File: config.mk
export PLATFORM = asap7
export DESIGN_NAME = seq_multiplier_flat
export DESIGN_NICKNAME = d
export VERILOG_FILES = /design/src/rtl/seq_multiplier_if.sv /design/src/rtl/seq_multiplier.sv /design/src/flat_wrapper.sv
export SDC_FILE = /design/constraint.sdc
export NUM_CORES = 1
export LEC_CHECK = 0
export BUFFER_PORTS_ARGS = -buffer_cell BUFx2_ASAP7_75t_R
export CAP_MARGIN = 30
export CELL_PAD_IN_SITES_DETAIL_PLACEMENT = 1
export CELL_PAD_IN_SITES_GLOBAL_PLACEMENT = 2
export CORE_MARGIN = 1
export CORE_UTILIZATION = 38
export CORNER = TC
export CTS_CLUSTER_SIZE = 30
export DETAILED_ROUTE_END_ITERATION = 16
export GPL_ROUTABILITY_DRIVEN = 1
export HOLD_SLACK_MARGIN = 12.0
export PLACE_DENSITY_LB_ADDON = 0.1
export SLEW_MARGIN = 0
export SYNTH_ARGS = -nofsm -noshare
export SYNTH_HDL_FRONTEND = slang
export SYNTH_SLANG_ARGS = --single-unit
export TNS_END_PERCENT = 100
File: constraint.sdc
# times in ps, capacitances in fF
create_clock -name clk -period 420 [get_ports clk]
set_clock_uncertainty 15 [all_clocks]
set_input_delay 84 -clock clk [delete_from_list [all_inputs] [get_ports clk]]
set_output_delay 84 -clock clk [all_outputs]
set_load 2 [all_outputs]
File: src/rtl/seq_multiplier_if.sv
// rtl/seq_multiplier_if.sv - operand/product handshake bundle for seq_multiplier
//
// Signals:
//   in_valid, in_ready      operand handshake (producer -> multiplier)
//   a, b, signed_mode       multiplicand, multiplier, two's-complement select
//   out_valid, out_ready    product handshake (multiplier -> consumer)
//   product                 2*WIDTH-bit result
//   busy                    operation in flight
// Modports: master = operand producer / product consumer, slave = multiplier.

interface seq_multiplier_if #(
  parameter int WIDTH = 8
);
  logic                 in_valid;
  logic                 in_ready;
  logic [WIDTH-1:0]     a;
  logic [WIDTH-1:0]     b;
  logic                 signed_mode;
  logic                 out_valid;
  logic                 out_ready;
  logic [2*WIDTH-1:0]   product;
  logic                 busy;

  modport master (
    output in_valid, a, b, signed_mode, out_ready,
    input  in_ready, out_valid, product, busy
  );

  modport slave (
    input  in_valid, a, b, signed_mode, out_ready,
    output in_ready, out_valid, product, busy
  );
endinterface

File: src/rtl/seq_multiplier.sv
// rtl/seq_multiplier.sv - shift-and-add sequential multiplier, signed/unsigned
//
// Ports:
//   clk    rising-edge clock
//   rst_n  asynchronous active-low reset
//   bus    seq_multiplier_if.slave (operand handshake, product handshake, busy)
// One operand bit is consumed per RUN cycle, so a product appears WIDTH
// edges after the accept edge. Signed operands are folded to magnitudes on
// capture and the sign is reapplied when the product is loaded.

module seq_multiplier #(
  parameter int WIDTH = 8
) (
  input  logic             clk,
  input  logic             rst_n,
  seq_multiplier_if.slave  bus
);
  localparam int PW = 2 * WIDTH;
  localparam int CW = $clog2(WIDTH + 1);
  localparam logic [WIDTH-1:0] ONE_W = WIDTH'(1);
  localparam logic [PW-1:0]    ONE_P = PW'(1);
  localparam logic [CW-1:0]    LAST  = CW'(WIDTH - 1);

  typedef enum logic [1:0] {
    IDLE = 2'd0,
    RUN  = 2'd1,
    DONE = 2'd2
  } state_t;

  state_t            state;
  state_t            state_nxt;

  logic [PW-1:0]     mcand;
  logic [PW-1:0]     acc;
  logic [PW-1:0]     acc_sum;
  logic [PW-1:0]     product_q;
  logic [WIDTH-1:0]  mplier;
  logic [WIDTH-1:0]  a_mag;
  logic [WIDTH-1:0]  b_mag;
  logic [CW-1:0]     cnt;
  logic              neg;
  logic              accept;
  logic              last_step;

  assign accept    = bus.in_valid && (state == IDLE);
  assign last_step = (state == RUN) && (cnt == LAST);

  // The most negative value negates to itself in WIDTH bits, which read as
  // unsigned is exactly its magnitude 2^(WIDTH-1).
  always_comb begin
    a_mag = bus.a;
    b_mag = bus.b;
    if (bus.signed_mode && bus.a[WIDTH-1]) a_mag = ~bus.a + ONE_W;
    if (bus.signed_mode && bus.b[WIDTH-1]) b_mag = ~bus.b + ONE_W;
  end

  // Accumulator is 2*WIDTH wide and the shifted multiplicand never exceeds
  // it, so no carry can be lost.
  always_comb begin
    acc_sum = acc;
    if (mplier[0]) acc_sum = acc + mcand;
  end

  always_ff @(posedge clk or negedge rst_n) begin
    if (!rst_n) state <= IDLE;
    else        state <= state_nxt;
  end

  always_comb begin
    state_nxt = state;
    case (state)
      IDLE:    if (bus.in_valid)  state_nxt = RUN;
      RUN:     if (cnt == LAST)   state_nxt = DONE;
      DONE:    if (bus.out_ready) state_nxt = IDLE;
      default:                    state_nxt = IDLE;
    endcase
  end

  always_comb begin
    bus.in_ready  = (state == IDLE);
    bus.out_valid = (state == DONE);
    bus.busy      = (state != IDLE);
    bus.product   = product_q;
  end

  always_ff @(posedge clk or negedge rst_n) begin
    if (!rst_n) begin
      mcand     <= '0;
      mplier    <= '0;
      acc       <= '0;
      cnt       <= '0;
      neg       <= 1'b0;
      product_q <= '0;
    end else if (accept) begin
      mcand  <= {{WIDTH{1'b0}}, a_mag};
      mplier <= b_mag;
      acc    <= '0;
      cnt    <= '0;
      // A zero operand must not yield a negative zero.
      neg    <= bus.signed_mode && (bus.a[WIDTH-1] ^ bus.b[WIDTH-1]) &&
                (a_mag != '0) && (b_mag != '0);
    end else if (state == RUN) begin
      acc    <= acc_sum;
      mcand  <= mcand << 1;
      mplier <= mplier >> 1;
      if (last_step) begin
        cnt       <= '0;
        product_q <= neg ? (~acc_sum + ONE_P) : acc_sum;
      end else begin
        cnt <= cnt + CW'(1);
      end
    end
  end
endmodule

File: src/flat_wrapper.sv
// flat-port wrapper written by rule: the top's interface ports become plain ports
module seq_multiplier_flat 
#(
  parameter int WIDTH = 8
)
  (clk, rst_n, bus_in_valid, bus_a, bus_b, bus_signed_mode, bus_out_ready, bus_in_ready, bus_out_valid, bus_product, bus_busy);
  seq_multiplier_if #(.WIDTH(WIDTH)) bus_i ();
  input  logic clk;
  input  logic rst_n;
  input wire logic [$bits(bus_i.in_valid)-1:0] bus_in_valid;
  input wire logic [$bits(bus_i.a)-1:0] bus_a;
  input wire logic [$bits(bus_i.b)-1:0] bus_b;
  input wire logic [$bits(bus_i.signed_mode)-1:0] bus_signed_mode;
  input wire logic [$bits(bus_i.out_ready)-1:0] bus_out_ready;
  output wire logic [$bits(bus_i.in_ready)-1:0] bus_in_ready;
  output wire logic [$bits(bus_i.out_valid)-1:0] bus_out_valid;
  output wire logic [$bits(bus_i.product)-1:0] bus_product;
  output wire logic [$bits(bus_i.busy)-1:0] bus_busy;
  assign bus_i.in_valid = bus_in_valid;
  assign bus_i.a = bus_a;
  assign bus_i.b = bus_b;
  assign bus_i.signed_mode = bus_signed_mode;
  assign bus_i.out_ready = bus_out_ready;
  assign bus_in_ready = bus_i.in_ready;
  assign bus_out_valid = bus_i.out_valid;
  assign bus_product = bus_i.product;
  assign bus_busy = bus_i.busy;
  seq_multiplier #(.WIDTH(WIDTH)) u_core (.clk(clk), .rst_n(rst_n), .bus(bus_i));
endmodule
* After elaboration in Yosys (flattened, before gate mapping) *
Cells that the tools add are included.

operators by class
  $add $sub $neg = 5
  $mul = 0
  div/mod/pow operators = 0
  $lt $le $gt $ge = 0
  equal/unequal tests = 6
  shift-type cells = 0
  mux-type cells = 17
  bitwise operators = 5
  reductions and logical operators = 14

operators by type and width
  kind                   count
  $mux 16                6
  $mux 8                 4
  $add 16x1->16 const B  1
  $add 16x16->16         1
  $add 8x1->8 const B    2
  $not 16->16            1
  $not 8->8              2
  $reduce_bool 8->1      2
  $mux 4                 3
  $logic_and 1x1->1      7
  $mux 2                 3
  $ne 2x2->1 const B     3
  $pmux 2 s3             1
  $reduce_and 3->1       2
  $add 4x1->4 const B    1
  $eq 4x3->1 const B     1
  $reduce_bool 2->1      2
  $eq 2x1->1 const B     1
  $eq 2x2->1 const B     1
  $logic_not 2->1        1
  $not 1->1              1
  $xor 1x1->1            1

word-level totals
  register bits after elaboration = 63
  bits in latches = 0
  RAM bits = 0
  memory bits (read-only) = 0
  input port bits = 21
  output and inout bits = 19
  word-level logic and storage cells = 54
  memories = 0

* Logic depth before layout (Yosys ltp) *
Gate-level depths: netlist of run 1.

  depth after elaboration = 6
  mapped depth = 13
  mapped depth without buffers = 11

* Worst setup path before layout of run 1 *
OpenSTA, ideal clock, no wires.

  path type = register -> register
  start point = register u_core.mcand[1]
  end point = register u_core.product_q[15] (netlist: u_core.bus.product[15])
  library setup time = 21.7 ps
  arrival time = 439.3 ps
  data required time = 383.3 ps
  setup slack = -56.0 ps
  cell stages (with the launch flop) = 13
  path buffers = 1
  period minus slack after synthesis = 476.0 ps
  path through = DFFASRHQNx1 -> INVx1 -> FAx1 -> OAI21x1 -> AOI211x1 -> OR3x2 -> NAND3x1 -> OA211x2 -> BUFx2 -> AND3x1 -> AND5x1 -> OR5x1 -> AND4x2

between the ends
  longest elaborated chain between the ends = 5

RTL lines
  what                    line                   RTL
  start, declared         seq_multiplier.sv:33   logic [PW-1:0] mcand;
  start signal, assigned  seq_multiplier.sv:95   mcand <= {{WIDTH{1'b0}}, a_mag};
  start signal, assigned  seq_multiplier.sv:104  mcand <= mcand << 1;
  $add 16x16->16 (*)      seq_multiplier.sv:61   if (mplier[0]) acc_sum = acc + mcand;
  $mux 16 (*)             seq_multiplier.sv:61
  $not 16->16             seq_multiplier.sv:108  product_q <= neg ? (~acc_sum + ONE_P) : acc_sum;
  $add 16x1->16           seq_multiplier.sv:108
  $mux 16 (*)             seq_multiplier.sv:108
  end signal, assigned    seq_multiplier.sv:108
  end, declared           seq_multiplier.sv:36   logic [PW-1:0] product_q;

Every way passes the cells marked *; elsewhere a longest branch is shown, timed or not.
A chain may end at the register's enable or synchronous reset.

* Final worst setup path of run 1 *
  start point = register u_core.mcand[0]
  end point = register u_core.product_q[15] (netlist: u_core.bus.product[15])

The elaborated chain is that of the path after synthesis.

==> results of run 1 <==
## power by group through the flow
stage / clock network [µW] / logic [µW] / registers (µW)
6_report: 132 / 1470 / 379
5_1_grt: 141 / 1540 / 386
4_1_cts: 135 / 1470 / 380
3_5_place_dp: 0 / 1450 / 385
3_3_place_gp: 0 / 1430 / 382
2_1_floorplan: 0 / 1150 / 354
## state kept, by name, indices dropped and copies added, names as in the netlist
register,count
u_core.acc,16
u_core.bus.product,16
u_core.mcand,16
u_core.mplier,8
u_core.cnt,4
u_core.state,2
u_core.neg,1
## synthesized netlist by cell type (all sizes together), types with 7 or more instances
| cell | n | area, µm² |
|---|---|---|
| AO221 | 7 | 1.02 |
| AO21 | 47 | 4.13 |
| OA211 | 22 | 2.57 |
| OR2 | 17 | 1.49 |
| DFFASRHQN | 63 | 23.9 |
| OA21 | 22 | 2.25 |
| INV | 45 | 1.97 |
| XOR2 | 24 | 3.85 |
| AND3 | 23 | 2.01 |
| NAND2 | 32 | 2.80 |
| BUF | 53 | 5.02 |
| OAI22 | 13 | 1.90 |
| NOR2 | 25 | 2.19 |
| OAI21 | 26 | 3.03 |
| AND2 | 26 | 2.33 |
| OR4 | 12 | 1.22 |
| OR3 | 36 | 3.16 |
| AOI21 | 11 | 1.28 |
| XNOR2 | 22 | 3.57 |
| AOI211 | 11 | 1.92 |
## path summary, 6_finish.rpt
check / end / cells past startpoint
worst min-delay path: u_core.acc[15]$_DFFE_PN0P_ / 1
worst max-delay path: u_core.bus.product[15]$_DFFE_PN0P_ / 11
worst min register to register: u_core.bus.product[7]$_DFFE_PN0P_ / 1
min in group clk: u_core.state[1]$_DFFE_PN0P_ / 3
max in group asynchronous: u_core.acc[5]$_DFFE_PN0P_ / 2
worst max register to register: u_core.bus.product[15]$_DFFE_PN0P_ / 11
## metal layers
metal  vias up  track usage
M3         186        0.170
M4          15       0.0155
M1        2368            -
M6           0            0
M2        3451        0.198
M7           -            0
M5           0       0.0177
## per-stage QoR
step                hold WS (ps)  TNS [ps]  utilization  instances
floorplan                   41.1      -194            -        655
global placement            44.0      -172        0.451        848
detailed placement          45.8      -216        0.451        848
CTS                         20.5      -223        0.464        872
global route                18.5      -330        0.464        872
finish                      20.4      -223        0.464        872
## cell usage in the layout, fill, tap and decap left out, types with 5 or more instances in the layout
master	Yosys	final
AOI21x1_ASAP7_75t_R	11	11
BUFx2_ASAP7_75t_R	32	39
BUFx4_ASAP7_75t_R	0	9
OAI21x1_ASAP7_75t_R	26	26
OR3x1_ASAP7_75t_R	35	35
AO21x1_ASAP7_75t_R	46	46
AND2x2_ASAP7_75t_R	25	24
BUFx6f_ASAP7_75t_R	10	15
AO211x2_ASAP7_75t_R	5	5
TIEHIx1_ASAP7_75t_R	1	63
XNOR2x2_ASAP7_75t_R	19	19
INVx1_ASAP7_75t_R	45	44
NOR2x1_ASAP7_75t_R	25	25
NAND2x1_ASAP7_75t_R	32	32
AO32x1_ASAP7_75t_R	6	6
AOI211x1_ASAP7_75t_R	11	11
AND3x1_ASAP7_75t_R	23	23
BUFx3_ASAP7_75t_R	7	94
MAJx2_ASAP7_75t_R	5	5
DFFASRHQNx1_ASAP7_75t_R	63	63
OR4x1_ASAP7_75t_R	12	12
XOR2x2_ASAP7_75t_R	24	24
OA211x2_ASAP7_75t_R	22	22
AOI221x1_ASAP7_75t_R	5	5
NAND3x1_ASAP7_75t_R	6	6
OAI22x1_ASAP7_75t_R	13	13
OR2x2_ASAP7_75t_R	17	17
AO221x1_ASAP7_75t_R	7	7
OA21x2_ASAP7_75t_R	22	22
AND4x1_ASAP7_75t_R	5	5
## layout make-up
class,count,area [µm²],area share
clock inverters,6,0.525,0.00546
inverters,45,1.98,0.0206
clock buffers,10,1.12,0.0117
multi-input cells,431,49.6,0.515
repair buffers,148,13.3,0.138
flip-flops and latches,63,23.9,0.248
tie cells,63,2.76,0.0287
well taps,106,3.09,0.0321
## worst register-to-register path, stage by stage, from the launching register on
cell and delay [ps]:
DFFASRHQNx1_ASAP7_75t_R 67, NOR2x1_ASAP7_75t_R 21, FAx1_ASAP7_75t_R 30, OAI21x1_ASAP7_75t_R 20, AOI211x1_ASAP7_75t_R 45, OR3x2_ASAP7_75t_R 55
OA211x2_ASAP7_75t_R 36, OR4x1_ASAP7_75t_R 51, AND2x4_ASAP7_75t_R 29, AND5x2_ASAP7_75t_R 22, OR5x1_ASAP7_75t_R 45, AND4x2_ASAP7_75t_R 20
## timing repair
item,in CTS,in global routing
setup buffers,8,3
resized for setup,5,2
setup endpoints to repair,8,11
pin swaps,27,16
hold endpoints to repair,0,0
## logic make-up after synthesis
logic type | synth area share
flip-flops | 0.298
other | 0.000545
AND/OR/NAND/NOR | 0.226
buffers and inverters | 0.0870
adder cells (fa/ha/maj) | 0.0107
AO/OA/AOI/OAI | 0.285
XOR/XNOR | 0.0925
==> flow_results.org, run 1 <==
** Timing
- Number of max-slew violations in the final report :: 0
- Minimum clock period after layout :: between 400 and 500 ps
- Number of setup violations in the final report :: 9
- Final worst path period share :: 1.08
- Across all setup checks in the final design, the least slack found is -35.5 ps.
- Slew of the pin with the lowest slew margin :: between 100 and 150 ps
- Static timing analysis puts the maximum clock frequency at roughly 2.2 GHz.
- Count of endpoints failing hold in the final timing report :: 0
- The worst pin sits at a relative slew slack of 0.555.
- Setup repair after global routing missed its margin :: yes

** GRT
- Total congestion overflow :: 0
- Vias in the first global route :: 5876
- Largest net degree at the start of global routing :: 32
- For this run, the total global-route usage over all layers was measured as 0.0829.
- Global-route wire length before repair :: approximately 3.0 mm

** Yosys
- Post-synthesis cell type count :: 46
- The synthesized netlist occupies a cell area of between 80 and 90 µm².
- Synthesis handed over a netlist of 593 instances.
- For this run, the number of Yosys warnings is 1.
- In this run the mean area of a mapped cell was around 0.14 µm².
- After synthesis, the share of flip-flops with an asynchronous set or reset is 1.00.
- Synthesis inferred 63 register bits.
- Sequential element share of the synthesized area :: 0.298
- For this run, the leading register cell type out of synthesis is DFFASRHQNx1_ASAP7_75t_R.

** Routing
- The highest metal layer carrying signal wires in the routed design is M5.
- Dividing the detail-routed wire length by the instance count gives 2.13 µm.
- Across all layers, the routed design uses roughly 6000 vias.
- Detailed-routed wire length on M3 :: ~930 µm
- Detailed routing placed a total of 97 µm of wire on M4.
- The first detailed-routing pass took 4 iterations.
- WL M2 :: approximately 810 µm
- For this run, design rule violations remaining after detail routing come to 0.
- Dividing the detail-routed via count by the number of cells gives 6.90.
- Once detail routing completed, the nets flagged for antenna violations numbered 0.
- After detailed routing, the total wire length is ~1.9 mm.
- Starting DRC count in detailed routing :: 104

** Power and ir drop
- Worst vdd rail ir drop :: around 0.0042 V
- Total power for the finished layout comes to between 1500 and 2000 µW.
- Proportion of power drawn by flip-flops and latches :: 0.191
- Of the total power, the share spent switching nets is 0.440.
- The internal power of the cells totals 1110 µW.
- Combinational cell fraction of total power :: 0.742
- Leak pwr :: between 0.07 and 0.08 µW
- In this run the power density over the cells is 20600 mW/mm².
- Of the total power, the clock network draws 0.067.
- Switch Pwr :: ~870 µW

** Floorplanning
- 40 I/O pins were placed.
- Site Rows :: 53
- In this run the horizontal extent of the chip is 16.5 µm.
- Die outline area :: 273 µm²
- The die is ~17 µm tall.
- Initial Utilization :: 0.387
- The core region is 207 µm².

** Worst setup path
- Tracing the worst setup path back leads to its startpoint at u_core.mcand[0]$_DFFE_PN0P_.
- Of all nets on the critical path, the largest fanout is 6.
- Together, buffers and inverters on the worst path number 0.
- The critical path goes through NOR2x1, FAx1, OAI21x1, AOI211x1, OR3x2, OA211x2, OR4x1, AND2x4, AND5x2, OR5x1, AND4x2.
- In this run the critical register-to-register path is launched from u_core.mcand[0]$_DFFE_PN0P_.
- At the worst endpoint, the arrival time is roughly 500 ps.
- CP max stage delay :: 67 ps
- Endpoint type of the worst setup path :: flip-flop
- The kind of cell with the highest combined delay along the critical path is simple AND/OR/NAND/NOR gates.
- Worst Path Required :: between 400 and 500 ps
- STA classifies the critical path startpoint as a flip-flop.
- The slowest stage of the critical path is the DFFASRHQNx1_ASAP7_75t_R cell.
- Crit path kind :: flip-flop to flip-flop
- Across all register-to-register paths, the minimum setup slack is -35 ps.

** Job
- Max-cap violations in this run came to 0.

** Final layout
- From synthesis to final layout, the design area changed by 19.9%.
- Fill cells in the final layout number between 1000 and 1500.
- Total Nets Final :: about 780
- After routing the design area is ~96 µm².
- Count of inserted antenna diode cells :: 0
- Fraction of final layout cells with drive strength greater than 1 :: 0.416

** Placed design
- At the end of routability-driven placement, the weighted congestion stood at between 0.5 and 0.6.
- Dpl cell area :: approximately 93 µm²
- Worst-case setup slack after placement :: -40.6 ps
- During placement, the flow inserted port buffers numbering 39.
- Summed over all nets, the half-perimeter wirelength after detailed placement is about 1.4 mm.

** Clock tree
- Root cell of the clock tree :: BUFx4_ASAP7_75t_R
- Clock tree sinks :: 63
- Num CTS Buffers :: 9
- Quantity of hold-fixing buffers added after cts :: 0
- TritonCTS built the clock tree.
- No sink is reached through more buffers than the 2 on the longest clock path.
- CTS HTree Levels :: 3
- Clock transition time at the flip-flop clock pins of the worst setup and hold paths :: approximately 26 ps
- For the worst-skew pair, the clock arrives at the later sink with an insertion delay of between 60 and 70 ps.

** Outcome
- Violated checks :: negative setup slack
- The run finished, with violations left.

** Worst hold path
- The min-delay analysis places its worst path in the category primary input to asynchronous set/reset pin.
(Power assumes the default switching activity.)
==> inputs of run 2 (changes only) <==
--- a/config.mk
+++ b/config.mk
@@ -5,7 +5,7 @@
 export SDC_FILE = /design/constraint.sdc
 export NUM_CORES = 1
 export LEC_CHECK = 0
-export BUFFER_PORTS_ARGS = -buffer_cell BUFx2_ASAP7_75t_R
+export BUFFER_PORTS_ARGS = -buffer_cell BUFx4_ASAP7_75t_R
 export CAP_MARGIN = 30
 export CELL_PAD_IN_SITES_DETAIL_PLACEMENT = 1
 export CELL_PAD_IN_SITES_GLOBAL_PLACEMENT = 2
==> run 2 against run 1 <==
The flow still finishes with violations (negative setup slack). Clock-buffer cell count increased by 4. Combinational power increased by 3%. First-iteration DRC count increased by 0.96%. Hold slack improved by 2.0 ps. Critical path type unchanged. Largest cell class unchanged.
==> flow_results.org, run 2 (synthesis gave the netlist of run 1 again) <==
** Routing
- For this block, the initial DRC count from the detailed router was 105.
- Total number of vias :: just over 6000
- Detailed-route wire length per cell :: around 2.1 µm
- After detailed routing, the M4 layer carries between 90 and 100 µm of wire.
- In the final routing, the length of wire on M2 measures around 800 µm.
- Detailed routing placed a total of 903 µm of wire on M3.
- Post-DR vias/cell :: about 7
- WL final :: roughly 1.8 mm
- For this run, the detailed router's first-pass iteration total came to 4.
- The count of nets left with antenna violations once routing finished came out at 0.
- DRC Markers :: 0

** Worst setup path
- STA classifies the critical path startpoint as a flip-flop.
- Crit path kind :: flip-flop to flip-flop
- Highest fanout seen on the critical path :: 4
- For the worst setup path, the data arrival time is around 480 ps.
- The number of cells on the worst reg-to-reg path is 12.
- Worst Path Required :: about 450 ps
- Endpoint type of the worst setup path :: flip-flop

** Final layout
- After routing the design area is around 98 µm².
- Most common cell after layout, fill and taps aside :: BUFx3_ASAP7_75t_R
- The area growth from synthesis to layout is 22.1%.
- Fraction of final layout cells with drive strength greater than 1 :: 0.420
- The net count of the finished layout is 786.
- The top cell types in the final layout, fill and taps aside, are BUFx3_ASAP7_75t_R, DFFASRHQNx1_ASAP7_75t_R, TIEHIx1_ASAP7_75t_R.
- The repair_antennas step left the layout with diodes totalling 0.
- Utilization after layout :: 0.473

** Timing
- Number of max-slew violations in the final report :: 0
- Subtracting the final worst setup slack from the clock period gives approximately 450 ps.
- Setup WS post-layout :: -31.0 ps
- Setup violations remaining at the end of the flow were counted as 8.
- Derived from the worst setup path, the maximum achievable clock frequency is 2.22 GHz.
- Final worst path period share :: 1.07
- The worst pin sits at a relative slew slack of 0.426.
- Setup repair after global routing missed its margin :: yes
- For the pin with the worst max-slew slack, the measured transition is ~180 ps.
- Count of endpoints failing hold in the final timing report :: 0

** Floorplanning
- The total area inside the core boundary comes to just over 200 µm².
- The die is between 15 and 20 µm wide.
- The floorplan step set the die height to between 15 and 20 µm.
- The initial utilization of the core area, before any placement, comes to 0.387.
- Boundary Pins :: 40
- Site Rows :: 53
- The die covers roughly 270 µm².

** Clock tree
- The clock reaches the later pin of the worst-skew pair after approximately 63 ps.
- CTS HTree Levels :: 3
- Clock tree sinks :: 63
- CTS placed an instance of BUFx4_ASAP7_75t_R at the clock tree root.
- Clock transition time at the flip-flop clock pins of the worst setup and hold paths :: around 25 ps
- In this run the deepest clock path goes through 2 buffers.
- Buffers inserted during clock tree synthesis total 9.
- TritonCTS built the clock tree.

** GRT
- Total congestion overflow :: 0
- The number of global-route vias before repair was slightly below 6000.
- Entering global routing, the biggest net connects between 60 and 70 pins.
- Global-route wire length before repair :: slightly below 3 mm
- In the global route stage, overall resource usage came out at 0.0819.

** Power and ir drop
- P per Cell Area :: approximately 21000 mW/mm²
- The analysis attributes to cell leakage a power of between 0.07 and 0.08 µW.
- Worst vdd rail ir drop :: ~0.0042 V

** Outcome
- Status :: finished with violations
- The checks that failed: negative setup slack.

** Placed design
- Gp weighted congestion :: between 0.5 and 0.6
- The count of buffers added on input and output ports is 39.
- Total half-perimeter wirelength after legalization and detailed placement :: roughly 1.4 mm
- Dpl cell area :: about 94 µm²

** Job
- The tool flagged a number of max-cap violations equal to 0.

** Worst hold path
- The path class of the tightest hold or removal check is primary input to asynchronous set/reset pin.
## run 2: cell types whose count changed in the layout (fill, tap and decap cells not counted), moves of 2 or more
cell,previous run,this run
BUFx10_ASAP7_75t_R,1,5
BUFx2_ASAP7_75t_R,39,0
BUFx3_ASAP7_75t_R,94,98
BUFx4_ASAP7_75t_R,9,48
INVx4_ASAP7_75t_R,2,0
## run 2: final cells by class
type / instances / area [µm²]
Tie cell: 63 / 2.76
Multi-Input combinational cell: 431 / 49.5
Fill cell: 1366 / 109
Clock inverter: 2 / 0.175
Sequential cell: 63 / 23.9
Clock buffer: 14 / 1.94
Timing Repair Buffer: 151 / 14.6
Inverter: 45 / 1.98
Tap cell: 106 / 3.09
## run 2: stage by stage
stage	TNS, ps	setup slack, ps	power, µW	hold slack (ps)	instances
floorplan	-194	-42.2	1500	41.1	655
finish	-198	-31.0	2050	22.4	875
global placement	-156	-30.2	1830	44.2	848
detailed placement	-202	-38.7	1850	44.2	848
global route	-335	-46.3	2130	22.8	875
CTS	-230	-34.3	2040	28.0	872
## run 2: path summary, 6_finish.rpt
path / endpoint / startpoint / slack, ps
setup / recovery: u_core.bus.product[10]$_DFFE_PN0P_ / u_core.mcand[0]$_DFFE_PN0P_ / -31
hold / removal: u_core.mcand[15]$_DFFE_PN0P_ / rst_n / 22
setup reg to reg: u_core.bus.product[10]$_DFFE_PN0P_ / u_core.mcand[0]$_DFFE_PN0P_ / -31
hold reg to reg: u_core.bus.product[7]$_DFFE_PN0P_ / u_core.bus.product[7]$_DFFE_PN0P_ / 43
max in group asynchronous: u_core.acc[4]$_DFFE_PN0P_ / rst_n / 311
min in group clk: u_core.state[1]$_DFFE_PN0P_ / bus_out_ready / 35
## run 2: repair_timing
| action | CTS | global route |
|---|---|---|
| setup endpoints to repair | 8 | 10 |
| gates resized for setup | 3 | 2 |
| hold buffers | 0 | 0 |
| pin swaps | 13 | 17 |
| setup buffers | 8 | 4 |
## run 2: report_power, final
part / leakage (µW) / switching [µW] / internal, µW
Combinational: 0.0600 / 723 / 796
Clock: 0.00281 / 71.2 / 90.4
Sequential: 0.0108 / 72.4 / 293
## run 2: worst max-delay path: stages (launching register included)
cell                     delay (ps)
DFFASRHQNx1_ASAP7_75t_R          66
NOR2x1_ASAP7_75t_R               21
FAx1_ASAP7_75t_R                 29
OAI21x1_ASAP7_75t_R              20
AOI211x1_ASAP7_75t_R             31
BUFx3_ASAP7_75t_R                30
OR4x1_ASAP7_75t_R                35
OA211x2_ASAP7_75t_R              38
OR3x1_ASAP7_75t_R                40
AND2x2_ASAP7_75t_R               27
AO21x2_ASAP7_75t_R               28
XOR2x2_ASAP7_75t_R               34
OA21x2_ASAP7_75t_R               20
## run 2: per-layer routing
metal  share of wire  track usage  vias up
M3              0.50        0.166      193
M4             0.051       0.0162       14
M7                 0            0        -
M5             0.013       0.0178        0
M1                 -            -     2376
M2              0.44        0.198     3467
M6                 0            0        0
